## config.mk

```make
export PLATFORM = asap7
export DESIGN_NAME = sounder_rx_capture
export DESIGN_NICKNAME = d
export VERILOG_FILES = /design/src/rtl/sounder_rx_pkg.sv /design/src/rtl/sounder_rx_skid.sv /design/src/rtl/sounder_rx_capture.sv
export SDC_FILE = /design/constraint.sdc
export NUM_CORES = 1
export LEC_CHECK = 0
export BUFFER_PORTS_ARGS = -buffer_cell BUFx2_ASAP7_75t_R
export CELL_PAD_IN_SITES_DETAIL_PLACEMENT = 1
export CELL_PAD_IN_SITES_GLOBAL_PLACEMENT = 2
export CORE_MARGIN = 1
export CORE_UTILIZATION = 41
export CORNER = TC
export CTS_BUF_LIST = BUFx4_ASAP7_75t_R
export DETAILED_ROUTE_END_ITERATION = 16
export PLACE_DENSITY_LB_ADDON = 0.12
export SETUP_SLACK_MARGIN = 40.0
export SLEW_MARGIN = 20
export SYNTH_ARGS = -nofsm -noshare
export SYNTH_HDL_FRONTEND = slang
export SYNTH_HIERARCHICAL = 1
export SYNTH_MINIMUM_KEEP_SIZE = 0
export SYNTH_SLANG_ARGS = --single-unit
```

## constraint.sdc

```tcl
# times in ps, capacitances in fF
create_clock -name axis_data_clk -period 902 [get_ports axis_data_clk]
set_input_delay 180.4 -clock axis_data_clk [delete_from_list [all_inputs] [get_ports axis_data_clk]]
set_output_delay 180.4 -clock axis_data_clk [all_outputs]
set_load 1 [all_outputs]
```

## src/rtl/sounder_rx_pkg.sv

```systemverilog
// Shared types and constants for the channel-sounder receive capture framer.
package sounder_rx_pkg;

    localparam int          TS_W       = 64;
    localparam int          DATA_W     = 32;
    localparam int          LENF_W     = 16;
    localparam logic [15:0] ITEM_BYTES = 16'd4;

    typedef enum logic [1:0] {
        ST_IDLE    = 2'd0,
        ST_ARMED   = 2'd1,
        ST_CAPTURE = 2'd2,
        ST_FLUSH   = 2'd3
    } state_t;

    typedef struct packed {
        logic [DATA_W-1:0] data;
        logic              last;
        logic [TS_W-1:0]   ts;
        logic              has_time;
        logic [LENF_W-1:0] len;
        logic              eob;
    } out_beat_t;

endpackage

```

## src/rtl/sounder_rx_skid.sv

```systemverilog
// Two-entry AXI-stream skid buffer; output is always driven from a register,
// and the input is ready whenever at least one entry is free.
module sounder_rx_skid #(
    parameter int W = 8
) (
    input  logic         clk,
    input  logic         rst,
    input  logic [W-1:0] in_data,
    input  logic         in_valid,
    output logic         in_ready,
    output logic [W-1:0] out_data,
    output logic         out_valid,
    input  logic         out_ready
);

    logic [W-1:0] ent0_r;
    logic [W-1:0] ent1_r;
    logic [1:0]   cnt_r;
    logic         push_s;
    logic         pop_s;

    assign in_ready  = (cnt_r != 2'd2);
    assign out_valid = (cnt_r != 2'd0);
    assign out_data  = ent0_r;
    assign push_s    = in_valid & in_ready;
    assign pop_s     = out_valid & out_ready;

    // Entry storage: ent0 is the head, ent1 only holds data while the head stalls.
    always_ff @(posedge clk) begin
        if (rst) begin
            ent0_r <= '0;
            ent1_r <= '0;
            cnt_r  <= 2'd0;
        end else begin
            case ({push_s, pop_s})
                2'b10: begin
                    if (cnt_r == 2'd0) begin
                        ent0_r <= in_data;
                    end else begin
                        ent1_r <= in_data;
                    end
                    cnt_r <= cnt_r + 2'd1;
                end
                2'b01: begin
                    ent0_r <= ent1_r;
                    cnt_r  <= cnt_r - 2'd1;
                end
                // Simultaneous push and pop only happens with exactly one entry held.
                2'b11: begin
                    ent0_r <= in_data;
                end
                default: begin
                    cnt_r <= cnt_r;
                end
            endcase
        end
    end

endmodule

```

## src/rtl/sounder_rx_capture.sv

```systemverilog
// Timed capture framer: waits for a start time, then cuts the sample stream
// into fixed-length timestamped packets. Define SOUNDER_RX_CAPTURE_LATE_CHECK_EN
// for exact-match start with late detection; otherwise start on time >= start.
module sounder_rx_capture
    import sounder_rx_pkg::*;
#(
    parameter int ITEM_W = 32,
    parameter int LEN_W  = 16
) (
    input  logic              axis_data_clk,
    input  logic              axis_data_rst,
    input  logic [63:0]       cfg_start_time,
    input  logic [LEN_W-1:0]  cfg_period_len,
    input  logic [LEN_W-1:0]  cfg_num_periods,
    input  logic              cfg_arm,
    input  logic              cfg_stop,
    output logic [1:0]        status_state,
    output logic              status_late,
    output logic              status_cfg_err,
    input  logic [ITEM_W-1:0] s_axis_tdata,
    input  logic              s_axis_tlast,
    input  logic              s_axis_tvalid,
    output logic              s_axis_tready,
    input  logic [63:0]       s_axis_ttimestamp,
    input  logic              s_axis_thas_time,
    input  logic              s_axis_teob,
    output logic [ITEM_W-1:0] m_axis_tdata,
    output logic              m_axis_tkeep,
    output logic              m_axis_tlast,
    output logic              m_axis_tvalid,
    input  logic              m_axis_tready,
    output logic [63:0]       m_axis_ttimestamp,
    output logic              m_axis_thas_time,
    output logic [15:0]       m_axis_tlength,
    output logic              m_axis_teov,
    output logic              m_axis_teob
);

    localparam logic [LEN_W-1:0] LEN_ONE = {{(LEN_W-1){1'b0}}, 1'b1};

    state_t           state_r, state_n_s;
    logic             live_r;
    logic             sop_r;
    logic [TS_W-1:0]  cur_time_r, beat_time_s, base_s, cur_pkt_ts_s, ts_r, start_r, len_ext_s;
    logic [LEN_W-1:0] len_r, num_r, sample_cnt_r, period_cnt_r;
    logic             stop_pend_r, cfg_err_r;
    logic             acc_s, start_hit_s, last_s, final_period_s, end_cond_s;
    logic             cap_beat_s, arm_ok_s, err_set_s;
    logic             skid_ready_s, m_valid_s;
    logic             unused_teob_s;
    out_beat_t        beat_s, obeat_s;

    assign unused_teob_s = s_axis_teob;

    assign s_axis_tready = live_r & ((state_r == ST_IDLE) | skid_ready_s);
    assign acc_s         = s_axis_tvalid & s_axis_tready;
    assign beat_time_s   = (sop_r && s_axis_thas_time) ? s_axis_ttimestamp : cur_time_r;

    assign last_s         = (sample_cnt_r == (len_r - LEN_ONE));
    assign final_period_s = (num_r != '0) && (period_cnt_r == (num_r - LEN_ONE));
    assign end_cond_s     = final_period_s | stop_pend_r | cfg_stop;
    assign len_ext_s      = {{(TS_W-LEN_W){1'b0}}, len_r};
    assign cur_pkt_ts_s   = (state_r == ST_ARMED) ? base_s : ts_r;

`ifdef SOUNDER_RX_CAPTURE_LATE_CHECK_EN
    logic late_r;
    logic late_set_s;
    logic start_late_s;
    assign start_hit_s  = (beat_time_s == start_r);
    assign start_late_s = (beat_time_s > start_r);
    assign base_s       = start_r;
`else
    assign start_hit_s  = (beat_time_s >= start_r);
    assign base_s       = beat_time_s;
`endif

    // Sample-time tracker: cur_time_r always holds the time of the next input beat.
    always_ff @(posedge axis_data_clk) begin
        if (axis_data_rst) begin
            cur_time_r <= '0;
            sop_r      <= 1'b1;
        end else if (acc_s) begin
            cur_time_r <= beat_time_s + 64'd1;
            sop_r      <= s_axis_tlast;
        end
    end

    // State register; live_r holds tready low through reset.
    always_ff @(posedge axis_data_clk) begin
        if (axis_data_rst) begin
            state_r <= ST_IDLE;
            live_r  <= 1'b0;
        end else begin
            state_r <= state_n_s;
            live_r  <= 1'b1;
        end
    end

    // Next-state logic and per-cycle capture decisions.
    always_comb begin
        state_n_s  = state_r;
        cap_beat_s = 1'b0;
        arm_ok_s   = 1'b0;
        err_set_s  = 1'b0;
`ifdef SOUNDER_RX_CAPTURE_LATE_CHECK_EN
        late_set_s = 1'b0;
`endif
        case (state_r)
            ST_IDLE: begin
                if (cfg_arm) begin
                    if (cfg_period_len != '0) begin
                        state_n_s = ST_ARMED;
                        arm_ok_s  = 1'b1;
                    end else begin
                        err_set_s = 1'b1;
                    end
                end else begin
                    state_n_s = ST_IDLE;
                end
            end
            ST_ARMED: begin
                if (cfg_stop) begin
                    state_n_s = ST_IDLE;
                end else if (acc_s && start_hit_s) begin
                    cap_beat_s = 1'b1;
                    state_n_s  = (last_s && end_cond_s) ? ST_IDLE : ST_CAPTURE;
`ifdef SOUNDER_RX_CAPTURE_LATE_CHECK_EN
                end else if (acc_s && start_late_s) begin
                    late_set_s = 1'b1;
                    state_n_s  = ST_IDLE;
`endif
                end else begin
                    state_n_s = ST_ARMED;
                end
            end
            ST_CAPTURE: begin
                // A stop between packets closes the capture without a further packet.
                if (cfg_stop && (sample_cnt_r == '0)) begin
                    state_n_s = ST_FLUSH;
                end else if (acc_s) begin
                    cap_beat_s = 1'b1;
                    state_n_s  = (last_s && end_cond_s) ? ST_IDLE : ST_CAPTURE;
                end else begin
                    state_n_s = ST_CAPTURE;
                end
            end
            ST_FLUSH: begin
                state_n_s = ST_IDLE;
            end
            default: begin
                state_n_s = ST_IDLE;
            end
        endcase
    end

    // Configuration latch plus sample, period and timestamp counters.
    always_ff @(posedge axis_data_clk) begin
        if (axis_data_rst) begin
            start_r      <= '0;
            len_r        <= '0;
            num_r        <= '0;
            sample_cnt_r <= '0;
            period_cnt_r <= '0;
            ts_r         <= '0;
            stop_pend_r  <= 1'b0;
        end else if (arm_ok_s) begin
            start_r      <= cfg_start_time;
            len_r        <= cfg_period_len;
            num_r        <= cfg_num_periods;
            sample_cnt_r <= '0;
            period_cnt_r <= '0;
            stop_pend_r  <= 1'b0;
        end else begin
            if (cap_beat_s) begin
                if (last_s) begin
                    sample_cnt_r <= '0;
                    period_cnt_r <= period_cnt_r + LEN_ONE;
                    ts_r         <= cur_pkt_ts_s + len_ext_s;
                end else begin
                    sample_cnt_r <= sample_cnt_r + LEN_ONE;
                    ts_r         <= cur_pkt_ts_s;
                end
            end
            if ((state_r == ST_CAPTURE) && cfg_stop) begin
                stop_pend_r <= 1'b1;
            end
        end
    end

    // Sticky configuration-error flag.
    always_ff @(posedge axis_data_clk) begin
        if (axis_data_rst) begin
            cfg_err_r <= 1'b0;
        end else if (err_set_s) begin
            cfg_err_r <= 1'b1;
        end else if (arm_ok_s) begin
            cfg_err_r <= 1'b0;
        end
    end

`ifdef SOUNDER_RX_CAPTURE_LATE_CHECK_EN
    // Sticky late-start flag, cleared by any arm accepted in IDLE.
    always_ff @(posedge axis_data_clk) begin
        if (axis_data_rst) begin
            late_r <= 1'b0;
        end else if (late_set_s) begin
            late_r <= 1'b1;
        end else if ((state_r == ST_IDLE) && cfg_arm) begin
            late_r <= 1'b0;
        end
    end
    assign status_late = late_r;
`else
    assign status_late = 1'b0;
`endif

    // Output beat assembly; timestamp only travels on the first beat of a packet.
    always_comb begin
        beat_s          = '0;
        beat_s.data     = s_axis_tdata;
        beat_s.last     = last_s;
        beat_s.has_time = (sample_cnt_r == '0);
        beat_s.ts       = (sample_cnt_r == '0) ? cur_pkt_ts_s : '0;
        beat_s.len      = len_r * ITEM_BYTES;
        beat_s.eob      = last_s & end_cond_s;
    end

    sounder_rx_skid #(
        .W($bits(out_beat_t))
    ) u_skid (
        .clk       (axis_data_clk),
        .rst       (axis_data_rst),
        .in_data   (beat_s),
        .in_valid  (cap_beat_s),
        .in_ready  (skid_ready_s),
        .out_data  (obeat_s),
        .out_valid (m_valid_s),
        .out_ready (m_axis_tready)
    );

    assign m_axis_tdata      = obeat_s.data;
    assign m_axis_tlast      = obeat_s.last;
    assign m_axis_ttimestamp = obeat_s.ts;
    assign m_axis_thas_time  = obeat_s.has_time;
    assign m_axis_tlength    = obeat_s.len;
    assign m_axis_teob       = obeat_s.eob;
    assign m_axis_tkeep      = m_valid_s;
    assign m_axis_teov       = 1'b0;
    assign m_axis_tvalid     = m_valid_s;

    assign status_state   = state_r;
    assign status_cfg_err = cfg_err_r;

endmodule

```

==> impl_results.md, run 1 <==
* Global-route wire length before repair at slightly below 20000 um
* CTS tree: done
* Filler instances at 7576
* Synth Instances at approximately 3.8k
* Placed insts at 4177
* Hold Crit Depth at 1
* Worst-Margin Slew at approximately 230 ps
* WL final at 13380 um
* CTS resizes at 0
* Setup TNS at 0 ps
* Clock period minus worst slack at 771.7 ps
* Clock insertion delay at the later pin of the skew report at 115 ps
* Area occupied by multi-input gates at 296.8 sq um
* CP Capture Type: flip-flop
* H-tree level count at 3
* Hold Path Class: flip-flop to flip-flop
* Initial DRC count at about 840
* Gr usage total at between 10% and 20%
* Vias in the first global route at 32.76k
* RR Endpoint: u_skid/out_data[112]
* Finish-stage setup viols at 0
* Worst Path Required at 1006 ps
* Via count at around 36k
* I/O pins at 324
* Starting Density at between 40% and 50%
* Antenna viol nets, final at 0
* Clock buffer depth at 3
* Fin Clk Skew at ~11 ps
* Final design utilization at about 44%
* Die area at roughly 1300 sq um
* Setup crit start kind: flip-flop
* WP data arrival at ~880 ps
* Cell Area, Synth at between 400 and 500 sq um
* Yosys reg bits at 494
* Total gr overflow at 0
* Status: finished, final reports clean
* Fin. max-slew vios at 0
* Cell variety after synth at 52
* Final Hold Fails at 0
* Reg2Reg Depth at 16
* Min Hold Slack at approximately 54 ps
* Max Fclk at roughly 1300 MHz
* Cell row count at roughly 130
* Total Power at 1.593 mW
* Die Height at 36.25 um
* R2R Path Start: sop_r
* Leakage power at ~460 nW
* IO Port Bufs at between 300 and 400
* Synth Flop Type: DFFHQNx1
* Hold EP: stop_pend_r
* Part of the cycle the worst path needs at 85.56%
* R2r setup slk at ~130 ps
* DR pass1 iterations at 4
* Inserted Clock Buffers at 95
* Final Non-Filler Cells at ~4.4k
* Relative slew slack at 26.71%
* Vias/cell at between 8 and 9
* Post-CTS setup buffer count at 0
* ANT cells at 0
* Maxcap violations at 0
* Crit path kind: flip-flop to flip-flop
* Register area at 144.1 sq um
* WL/cell at 3.076 um
* Largest net degree at the start of global routing at 143
* Clock sink count at 494
* Post-synth ARST share at 0%
* Synth warn at 33
* Crit Path Max Fanout at 45
* Clock transition at path regs at ~19 ps
* RSZ-0062 raised after global routing: no
* Seq/Total Area, Yosys at between 20% and 30%
* Root Driver: BUFx4
* Hold Startpoint: stop_pend_r
* DRC at 0
* Pwr/cell area at 3107 nW/um^2
* Detailed Place HPWL at 9345 um
* Worst vdd ir at about 0.98 mV
* Layout cell share with drive strength beyond 1 at between 30% and 40%
* Syn avg cell area at approximately 0.13 sq um
* Core Box Area at about 1200 sq um
* Nets at between 4k and 5k
* Die width at approximately 36 um
* Hold bufs inserted after CTS at 0
* Syn-to-layout area delta at 6.627%
* GP Congestion at 0.5777
## placed cells by master (no fill, tap or decap), types with 54 or more instances in the layout
cell type	n
AO21x1	218
NAND2x1	404
AND4x1	87
XNOR2x2	102
BUFx2	318
AOI21x1	107
AND2x2	96
OA211x2	310
OA221x2	116
DFFHQNx1	493
BUFx4	150
OA21x2	204
NOR2x1	268
OR3x1	130
XOR2x2	54
AND3x1	184
INVx1	330
## kinds of logic after synthesis
| group | count (synthesis) | share of synthesized area, % |
|---|---|---|
| compound gates | 1146 | 30.56 |
| simple gates | 1323 | 25.16 |
| fa+ha+maj | 28 | 0.7791 |
| flops | 494 | 29.95 |
| xor+xnor | 156 | 5.202 |
| buf+inv | 649 | 8.342 |
| other cells | 1 | 0.009094 |
## layer usage
layer,routed length [um],vias to the layer above,share of wire [%],GRT usage [%]
M4,1048,258,7.8,3.025
M1,-,13773,-,-
M3,5794,1658,43,21.35
M6,0,0,0,0
M5,299,0,2.2,2.163
M7,0,-,0,0
M2,6237,20790,47,31.40
## through the flow
| step | cell area, sq um | setup WS, ps |
|---|---|---|
| floorplan | 481.2 | 91.81 |
| global placement | 495.1 | 64.49 |
| detailed placement | 495.1 | 64.02 |
| CTS | 511.5 | 141.7 |
| global route | 512.8 | 114.6 |
| finish | 512.8 | 130.3 |
## flip-flops by register name, summed over array words and instances, names as in the netlist, 64 cells and up
name / cells
u_skid/ent1_r: 115
u_skid/out_data: 115
cur_time_r: 64
start_r: 64
ts_r: 64
## final cells by class
cell class | instances | share of cell area [%]
flip-flops and latches | 494 | 28.09
clock buffers | 149 | 2.965
tie cells | 6 | 0.05117
multi-input cells | 2653 | 57.87
clock inverters | 21 | 0.2417
repair buffers | 376 | 6.093
well taps | 316 | 1.797
inverters | 335 | 2.894
## cells in the mapped netlist (all sizes together), types with 17 or more instances
master | n | area, sq um
OR4 | 47 | 4.797
AND3 | 184 | 16.10
AND5 | 24 | 2.974
XNOR2 | 102 | 16.36
OA221 | 116 | 27.06
NAND2 | 405 | 35.49
AO31 | 32 | 7.465
DFFHQN | 494 | 144.1
AOI21 | 107 | 12.48
OA21 | 204 | 20.82
BUF | 314 | 25.38
OAI21 | 47 | 5.482
AOI211 | 17 | 2.974
AND4 | 88 | 8.996
OR2 | 39 | 3.412
NOR2 | 268 | 23.44
OR3 | 130 | 11.37
XOR2 | 54 | 8.661
AND2 | 97 | 8.544
OA211 | 310 | 36.16
AO21 | 219 | 19.16
MAJ | 27 | 3.543
INV | 335 | 14.74
## critical path, stage by stage (launching register included)
cell and delay (ps):
DFFHQNx2 65, INVx3 52, BUFx3 59, AND3x1 46, NOR3x1 20, OR5x1 48
OR4x1 58, OR3x1 36, OA33x2 45, AO21x1 35, AO31x2 28, INVx3 13
INVx1 20, OA211x2 42, BUFx3 55, OA221x2 70, OA21x2 24
## how the worst max path moves through the flow
stage	to	from	slack, ps	cells after the start
4_1_cts	u_skid/out_data[19]	sop_r	142	16
2_1_floorplan	u_skid/ent1_r[82]	s_axis_thas_time	92	21
3_5_place_dp	u_skid/out_data[14]	s_axis_thas_time	64	16
6_report	u_skid/out_data[112]	sop_r	130	16
5_1_grt	u_skid/out_data[113]	sop_r	115	16
3_3_place_gp	u_skid/out_data[14]	s_axis_thas_time	64	16
## report_power, final
group / leakage (nW) / switching (mW) / internal [mW]
Combinational: 333 / 0.186 / 0.156
Sequential: 109 / 0.0211 / 0.674
Clock: 18.9 / 0.260 / 0.296
Total: 461 / 0.467 / 1.13
No activity file was read; power rests on OpenSTA's default activity.
==> inputs of run 2 (changes only) <==
--- a/config.mk
+++ b/config.mk
@@ -5,14 +5,16 @@
 export SDC_FILE = /design/constraint.sdc
 export NUM_CORES = 1
 export LEC_CHECK = 0
+export ABC_AREA = 1
 export BUFFER_PORTS_ARGS = -buffer_cell BUFx2_ASAP7_75t_R
 export CELL_PAD_IN_SITES_DETAIL_PLACEMENT = 1
 export CELL_PAD_IN_SITES_GLOBAL_PLACEMENT = 2
 export CORE_MARGIN = 1
-export CORE_UTILIZATION = 41
+export CORE_UTILIZATION = 40
 export CORNER = TC
 export CTS_BUF_LIST = BUFx4_ASAP7_75t_R
 export DETAILED_ROUTE_END_ITERATION = 16
+export MAX_ROUTING_LAYER = M5
 export PLACE_DENSITY_LB_ADDON = 0.12
 export SETUP_SLACK_MARGIN = 40.0
 export SLEW_MARGIN = 20
==> run 2 against run 1 <==
- sequential power increased by 1%
- via count decreased by 0.19%
- largest cell class unchanged
- non-clock buffer count increased by 5
- clock power decreased by 1%
- utilization decreased by 0.85 points
- global-route usage increased by 2.5 points
- first-iteration DRC count decreased by 42%
- design area increased by 7.8%
- final cell count increased by 14%
- clock skew decreased by 1.6 ps
==> impl_results.md, run 2 <==
* Via count at 36.41k (-0.19%)
* Hold Path Class: flip-flop to flip-flop
* Most common library cells after synthesis: INVx1 (664), AOI21x1 (598), OAI21x1 (552)
* Placed insts at 4787 (+15%)
* Most frequent CP cell: OAI21x1
* Relative slew slack at 21.82% (-4.9 points)
* Comb power frac at 25.6% (+4.1 points)
* Hold bufs inserted after CTS at 0 (unchanged)
* Maxcap violations at 0 (unchanged)
* Fin. max-slew vios at 0 (unchanged)
* CP max-delay cell: BUFx3
* Final Non-Filler Cells at 4962 (+14%)
* Synth Flop Type: DFFHQNx1
* Post-synth ARST share at 0% (unchanged)
* Simple-gate area share of the yosys netlist at 21.26% (-3.9 points)
* Synth warn at 33 (unchanged)
* Seq/Total Area, Yosys at 27.89% (-2.1 points)
* Cell row count at 132 (+4.8%)
* Status: finished, final reports clean
* Sw frac at 32.28% (+3.0 points)
* WP data arrival at 874 ps (-2 ps)
* CP Capture Type: flip-flop
* Crit path kind: primary input to flip-flop
* Setup crit start kind: primary input
* Worst path cell trace: BUFx2, INVx3, NOR2x2, BUFx3, NAND2x1, NAND2x2, AND2x2, OAI21x1, NOR3x1, NAND3x1, NOR3x1, NAND2x1, NOR2x1, OAI21x1, OAI21x1, BUFx3, BUFx24, BUFx24, OAI21x1, AOI21x1
* RSZ-0062 raised after global routing: no
* Total gr overflow at 0 (unchanged)
* Largest net degree at the start of global routing at 107 (-25%)
* Yosys reg bits at 494 (unchanged)
* Synth top area share at 27.89% (-2.1 points)
* Post-synthesis compound-gate area fraction at 34.10% (+3.5 points)
* CP bufs+invs at 6 (+1)
* Worst Path Required at 1003 ps (-2 ps)
* Worst-Margin Slew at 250.2 ps (+15.67 ps)
* GP Congestion at 0.6529 (+13%)
* Clock transition at path regs at 17 ps (-2 ps)
* Clock share of power at 32.7% (-2.2 points)
* Antenna viol nets, final at 0 (unchanged)
* Global-route wire length before repair at 19860 um (+1.4%)
* Internal Pwr Total at 1.139 mW (+1.1%)
* Gr usage total at 14.32% (+2.5 points)
* Final design utilization at 43.25% (-0.85 points)
* IO Port Bufs at 320 (unchanged)
* Clock period minus worst slack at 772.2 ps (+0.4810 ps)
* Cell variety after synth at 48 (-7.7%)
* Max Fclk at 1295 MHz (about the same)
* Vias/cell at 7.338 (-12%)
* Clock insertion delay at the later pin of the skew report at 118 ps (+3 ps)
* Top post-synthesis cells by area: DFFHQNx1 (28%), AOI21x1 (14%), OAI21x1 (12%)
* WL/cell at 2.679 um (-13%)
* Starting Density at 40.41% (-0.95 points)
* Clock sink count at 494 (unchanged)
* Initial DRC count at 489 (-42%)
* Syn avg cell area at 0.1190 sq um (-6.0%)
* Layout cell share with drive strength beyond 1 at 25.65% (-13 points)
* CP delay by family, top: simple AND/OR/NAND/NOR gates
* Die Height at 37.93 um (+4.6%)
* Die width at 37.93 um (+4.6%)
* ANT cells at 0 (unchanged)
* Cell Area, Synth at 516.4 sq um (+7.4%)
* Final Hold Fails at 0 (unchanged)
* Die area at 1439 sq um (+9.5%)
* WL final at 13290 um (-0.64%)
* Inserted Clock Buffers at 97 (+2.1%)
* XOR/XNOR Fraction of Synth Area at 6.313% (+1.1 points)
* CTS resizes at 0 (unchanged)
* Syn-to-layout area delta at 7.022%
* DRC at 0 (unchanged)
* Main combinational cell family by area after synthesis: compound AO/OA/AOI/OAI gates
* CTS tree: done
* Post-CTS setup buffer count at 0 (unchanged)
* Vias in the first global route at 33.82k (+3.2%)
* Setup TNS at 0 ps (unchanged)
* Clock buffer depth at 3 (unchanged)
* Total Power at 1.683 mW (+5.6%)
* Synth Instances at 4339 (+14%)
* H-tree level count at 3 (unchanged)
* Leakage power at 486.6 nW (+5.5%)
* Commonest non-fill, non-tap cell in the layout: INVx1
* I/O pins at 324 (unchanged)
* Adder-cell area share of the yosys netlist at 0.1666% (-0.61 points)
* Core Box Area at 1278 sq um (+9.9%)
* Crit-path max cell delay at 47 ps (-23 ps)
* Detailed Place HPWL at 9970 um (+6.7%)
* Sequential fraction of design power at 41.7% (-1.9 points)
* Pwr/cell area at 3045 nW/um^2 (-2.0%)
* Commonest cells after routing, fill and taps aside: INVx1 (659), AOI21x1 (598), OAI21x1 (552)
* NetSw at 543.2 uW (+16%)
* Worst vdd ir at 1.070 mV (+9.6%)
* Nets at 4763 (+14%)
* Crit Path Max Fanout at 74 (+64%)
* Part of the cycle the worst path needs at 85.61% (about the same)
* DR pass1 iterations at 4 (unchanged)
* Root Driver: BUFx4
* Min Hold Slack at 52.55 ps (-1.117 ps)
* Fin Clk Skew at 9.928 ps (-1.556 ps)
* Cell taking the most area after synthesis: DFFHQNx1
* Finish-stage setup viols at 0 (unchanged)
* Top-count cell post-synth: INVx1
[run 2: per-stage QoR]
stage | setup WS, ps | area [sq um]
2_1_floorplan | 166.6 | 516.6
4_1_cts | 164.2 | 550.3
3_5_place_dp | 32.05 | 534.2
6_report | 129.8 | 552.7
5_1_grt | 123.7 | 552.7
3_3_place_gp | 35.64 | 534.2
[run 2: kinds of logic (layout without fill, tap and decap cells)]
kind of cell,Yosys count,in the layout
other cells,1,6
fa+ha+maj,6,6
simple gates,1119,1119
xor+xnor,203,203
buf+inv,938,1225
flops,494,494
compound gates,1578,1578
[run 2: area by class of cell]
type / instances / area [sq um]
sequential: 494 / 144.1
clock buffer: 142 / 14.49
tie: 6 / 0.2624
multi-input combinational: 2906 / 319.4
inverter: 675 / 29.98
timing repair buffer: 381 / 33.21
fill: 8558 / 725.2
clock inverter: 27 / 1.648
tap: 331 / 9.652
[run 2: routing by layer]
metal	vias to the layer above	track usage, %	wire length (um)	share of wire [%]
M1	14532	-	-	-
M2	20485	28.71	6319	48
M3	1134	20.70	5963	45
M4	260	2.255	713	5.4
M5	0	2.054	297	2.2
M6	0	-	0	0
M7	-	-	0	0
[run 2: final timing paths]
kind / startpoint / depth (start not counted) / slack [ps] / end
max: s_axis_thas_time / 20 / 130 / ts_r[37]
min: u_skid/ent1_r[89] / 1 / 53 / u_skid/ent1_r[89]
max reg2reg: sop_r / 21 / 160 / ts_r[37]
min reg2reg: u_skid/ent1_r[89] / 1 / 53 / u_skid/ent1_r[89]
[run 2: power groups by stage]
stage                     sequential (mW)  clock [mW]  combinational (mW)
after detailed placement            0.725           0               0.432
after CTS                           0.702       0.561               0.433
after floorplan                     0.719           0               0.370
final                               0.702       0.550               0.431
after global routing                0.702       0.589               0.454
after global placement              0.725           0               0.430
[run 2: worst reg2reg max path, stage delays in order (launching register included)]
cell and delay [ps]:
DFFHQNx1 80, INVx5 21, BUFx6f 49, AO21x1 44
OAI21x1 25, INVx2 28, NAND2x1 17, NAND2x1 15
NOR2x1 18, INVx1 14, NOR2x1 16, NAND2x1 21
NOR3x1 24, NAND2x1 28, NOR2x1 21, OAI21x1 27
OAI21x1 32, BUFx3 35, BUFx24 30, BUFx24 50
OAI21x1 120, AOI21x1 15
==> inputs of run 3 (changes only) <==
--- a/config.mk
+++ b/config.mk
@@ -14,7 +14,6 @@
 export CORNER = TC
 export CTS_BUF_LIST = BUFx4_ASAP7_75t_R
 export DETAILED_ROUTE_END_ITERATION = 16
-export MAX_ROUTING_LAYER = M5
 export PLACE_DENSITY_LB_ADDON = 0.12
 export SETUP_SLACK_MARGIN = 40.0
 export SLEW_MARGIN = 20
==> run 3 against run 2 <==
- final cell count fell by 0.12%
- design area fell by 0.18%
- non-clock buffer count unchanged
- clock skew grew 1.1 ps
- critical path depth increased by 1
- first-iteration DRC count decreased by 9.6%
- largest power group unchanged
==> impl_results.md, run 3 (synthesis results as in run 2) <==
* Antenna viol nets, final at 0 (unchanged)
* R2R Path Start: sop_r
* Most frequent CP cell: OAI21x1
* Setup crit start kind: primary input
* Comb power frac at 25.9% (+0.3 points)
* Grt M4 use at 2.677% (+0.42 points)
* Core Box Area at 1278 sq um (unchanged)
* Final design utilization at 43.17% (-0.080 points)
* Setup TNS at 0 ps (unchanged)
* Internal Pwr Total at 1.128 mW (-0.97%)
* NetSw at 541.3 uW (-0.36%)
* Worst Path Required at 1007 ps (+3 ps)
* Cell row count at 132 (unchanged)
* Hold EP: u_skid/ent1_r[105]
* Pwr/cell area at 3027 nW/um^2 (-0.59%)
* Die Height at 37.93 um (unchanged)
* Part of the cycle the worst path needs at 86.80% (+1.2 points)
* Syn-to-layout area delta at 6.824%
* Maxcap violations at 0 (unchanged)
* Total Power at 1.670 mW (-0.77%)
* Vias in the first global route at 34.34k (+1.5%)
* I/O pins at 324 (unchanged)
* Most Used Layer, Global Route: M2
* Finish-stage setup viols at 0 (unchanged)
* Hold bufs inserted after CTS at 0 (unchanged)
* Worst path cell trace: BUFx2, INVx3, NOR2x2, BUFx3, NAND2x1, NAND2x2, AND2x2, OAI21x1, NOR3x1, NAND3x1, NOR3x1, NAND2x1, NOR2x1, OAI21x1, OAI21x1, INVx1, NOR2x1, BUFx10, BUFx24, OAI21x1, AOI21x1
* Commonest cells after routing, fill and taps aside: INVx1 (659), AOI21x1 (598), OAI21x1 (552)
* Root Driver: BUFx4
* CP bufs+invs at 6 (unchanged)
* Global-route wire length before repair at 19960 um (+0.49%)
* Hold Startpoint: u_skid/ent1_r[105]
* Hold Path Class: flip-flop to flip-flop
* IO Port Bufs at 320 (unchanged)
* Die area at 1439 sq um (unchanged)
* Largest net degree at the start of global routing at 87 (-19%)
* WP data arrival at 887 ps (+14 ps)
* RSZ-0062 raised after global routing: no
* Clock sink count at 494 (unchanged)
* Via count at 36.75k (+0.93%)
* Clock period minus worst slack at 782.9 ps (+10.70 ps)
* DRC at 0 (unchanged)
* Clock share of power at 32.1% (-0.6 points)
* Vias/cell at 7.415 (+1.1%)
* Leakage power at 483.9 nW (-0.55%)
* Starting Density at 40.41% (unchanged)
* CP max-delay cell: BUFx10
* Inserted Clock Buffers at 96 (-1.0%)
* Placed inst area at 534.2 sq um (about the same)
* GR Layer Usage M3 at 20.90% (+0.20 points)
* Design Area, Final at 551.6 sq um (-0.18%)
* DR pass1 iterations at 4 (unchanged)
* Hold Crit Depth at 1 (unchanged)
* Total gr overflow at 0 (unchanged)
* Clock insertion delay at the later pin of the skew report at 119 ps (about the same)
* M2 usage at 28.36% (-0.36 points)
* Worst-Margin Slew at 230.8 ps (-19.43 ps)
* WL final at 13290 um (about the same)
* Crit-path max cell delay at 48 ps (about the same)
* Sw frac at 32.42% (+0.13 points)
* Crit path kind: primary input to flip-flop
* Post-CTS setup buffer count at 0 (unchanged)
* GP Congestion at 0.5847 (-10%)
* Reg2Reg Depth at 22 (+4.8%)
* Worst vdd ir at 0.9684 mV (-9.5%)
* CP delay by family, top: simple AND/OR/NAND/NOR gates
* Nets at 4762 (-0.021%)
* Gr usage total at 11.03% (-3.3 points)
* Commonest non-fill, non-tap cell in the layout: INVx1
* Relative slew slack at 27.89% (+6.1 points)
* CTS tree: done
* Die width at 37.93 um (unchanged)
* H-tree level count at 3 (unchanged)
* Clock transition at path regs at 19 ps (about the same)
* Status: finished, final reports clean
* Layout cell share with drive strength beyond 1 at 25.56% (-0.096 points)
* ANT cells at 0 (unchanged)
* Initial DRC count at 442 (-9.6%)
* CP Capture Type: flip-flop
* Max Fclk at 1277 MHz (-1.4%)
* WL/cell at 2.681 um (about the same)
* Sequential fraction of design power at 42.0% (+0.3 points)
* Fin Clk Skew at 11.07 ps (+1.142 ps)
* Clock buffer depth at 3 (unchanged)
* Detailed Place HPWL at 9993 um (+0.23%)
* Fin. max-slew vios at 0 (unchanged)
* Final Hold Fails at 0 (unchanged)
* CTS resizes at 0 (unchanged)
* RR Endpoint: u_skid/out_data[62]
* Crit Path Max Fanout at 56 (-24%)
* R2r setup slk at 147 ps (-13 ps)
-- run 3: cell count changes in the layout (fill, tap and decap cells not counted) --
| cell | previous run | this run |
|---|---|---|
| BUFx4 | 142 | 136 |
| BUFx3 | 25 | 27 |
| BUFx24 | 6 | 5 |
| BUFx6f | 21 | 20 |
-- run 3: power groups by stage --
stage / Sequential, mW / Combinational [mW] / Clock, mW
2_1_floorplan: 0.719 / 0.370 / 0
3_3_place_gp: 0.725 / 0.431 / 0
3_5_place_dp: 0.725 / 0.432 / 0
4_1_cts: 0.702 / 0.434 / 0.546
5_1_grt: 0.702 / 0.455 / 0.574
6_report: 0.702 / 0.432 / 0.536
-- run 3: stage by stage --
stage / cells / setup slack, ps / hold slack (ps)
2_1_floorplan: 4344 / 166.6 / 51.37
3_3_place_gp: 4788 / 37.57 / 52.56
3_5_place_dp: 4788 / 32.59 / 53.19
4_1_cts: 4951 / 162.8 / 53.32
5_1_grt: 4956 / 114.1 / 54.03
6_report: 4956 / 119.1 / 52.50
-- run 3: how the worst max path moves through the flow --
stage / startpoint / end / slack, ps / cells after the start
after detailed placement: s_axis_thas_time / u_skid/ent1_r[11] / 33 / 22
after CTS: s_axis_thas_time / u_skid/ent1_r[11] / 163 / 22
final: s_axis_thas_time / u_skid/out_data[62] / 119 / 21
after floorplan: s_axis_thas_time / u_skid/ent1_r[100] / 167 / 25
after global routing: s_axis_thas_time / u_skid/out_data[57] / 114 / 21
after global placement: s_axis_thas_time / u_skid/ent1_r[108] / 38 / 22
-- run 3: cell type report --
type | count | area (sq um)
tie | 6 | 0.2624
clock buffer | 136 | 13.88
clock inverter | 27 | 1.648
fill | 8496 | 726.3
tap | 331 | 9.652
multi-input combinational | 2906 | 319.4
sequential | 494 | 144.1
inverter | 675 | 29.98
timing repair buffer | 381 | 32.81
-- run 3: layer usage --
metal | wire, um | vias to the layer above
M7 | 0 | -
M6 | 0 | 0
M5 | 270 | 0
M4 | 838 | 268
M3 | 5998 | 1182
M2 | 6179 | 20777
M1 | - | 14523
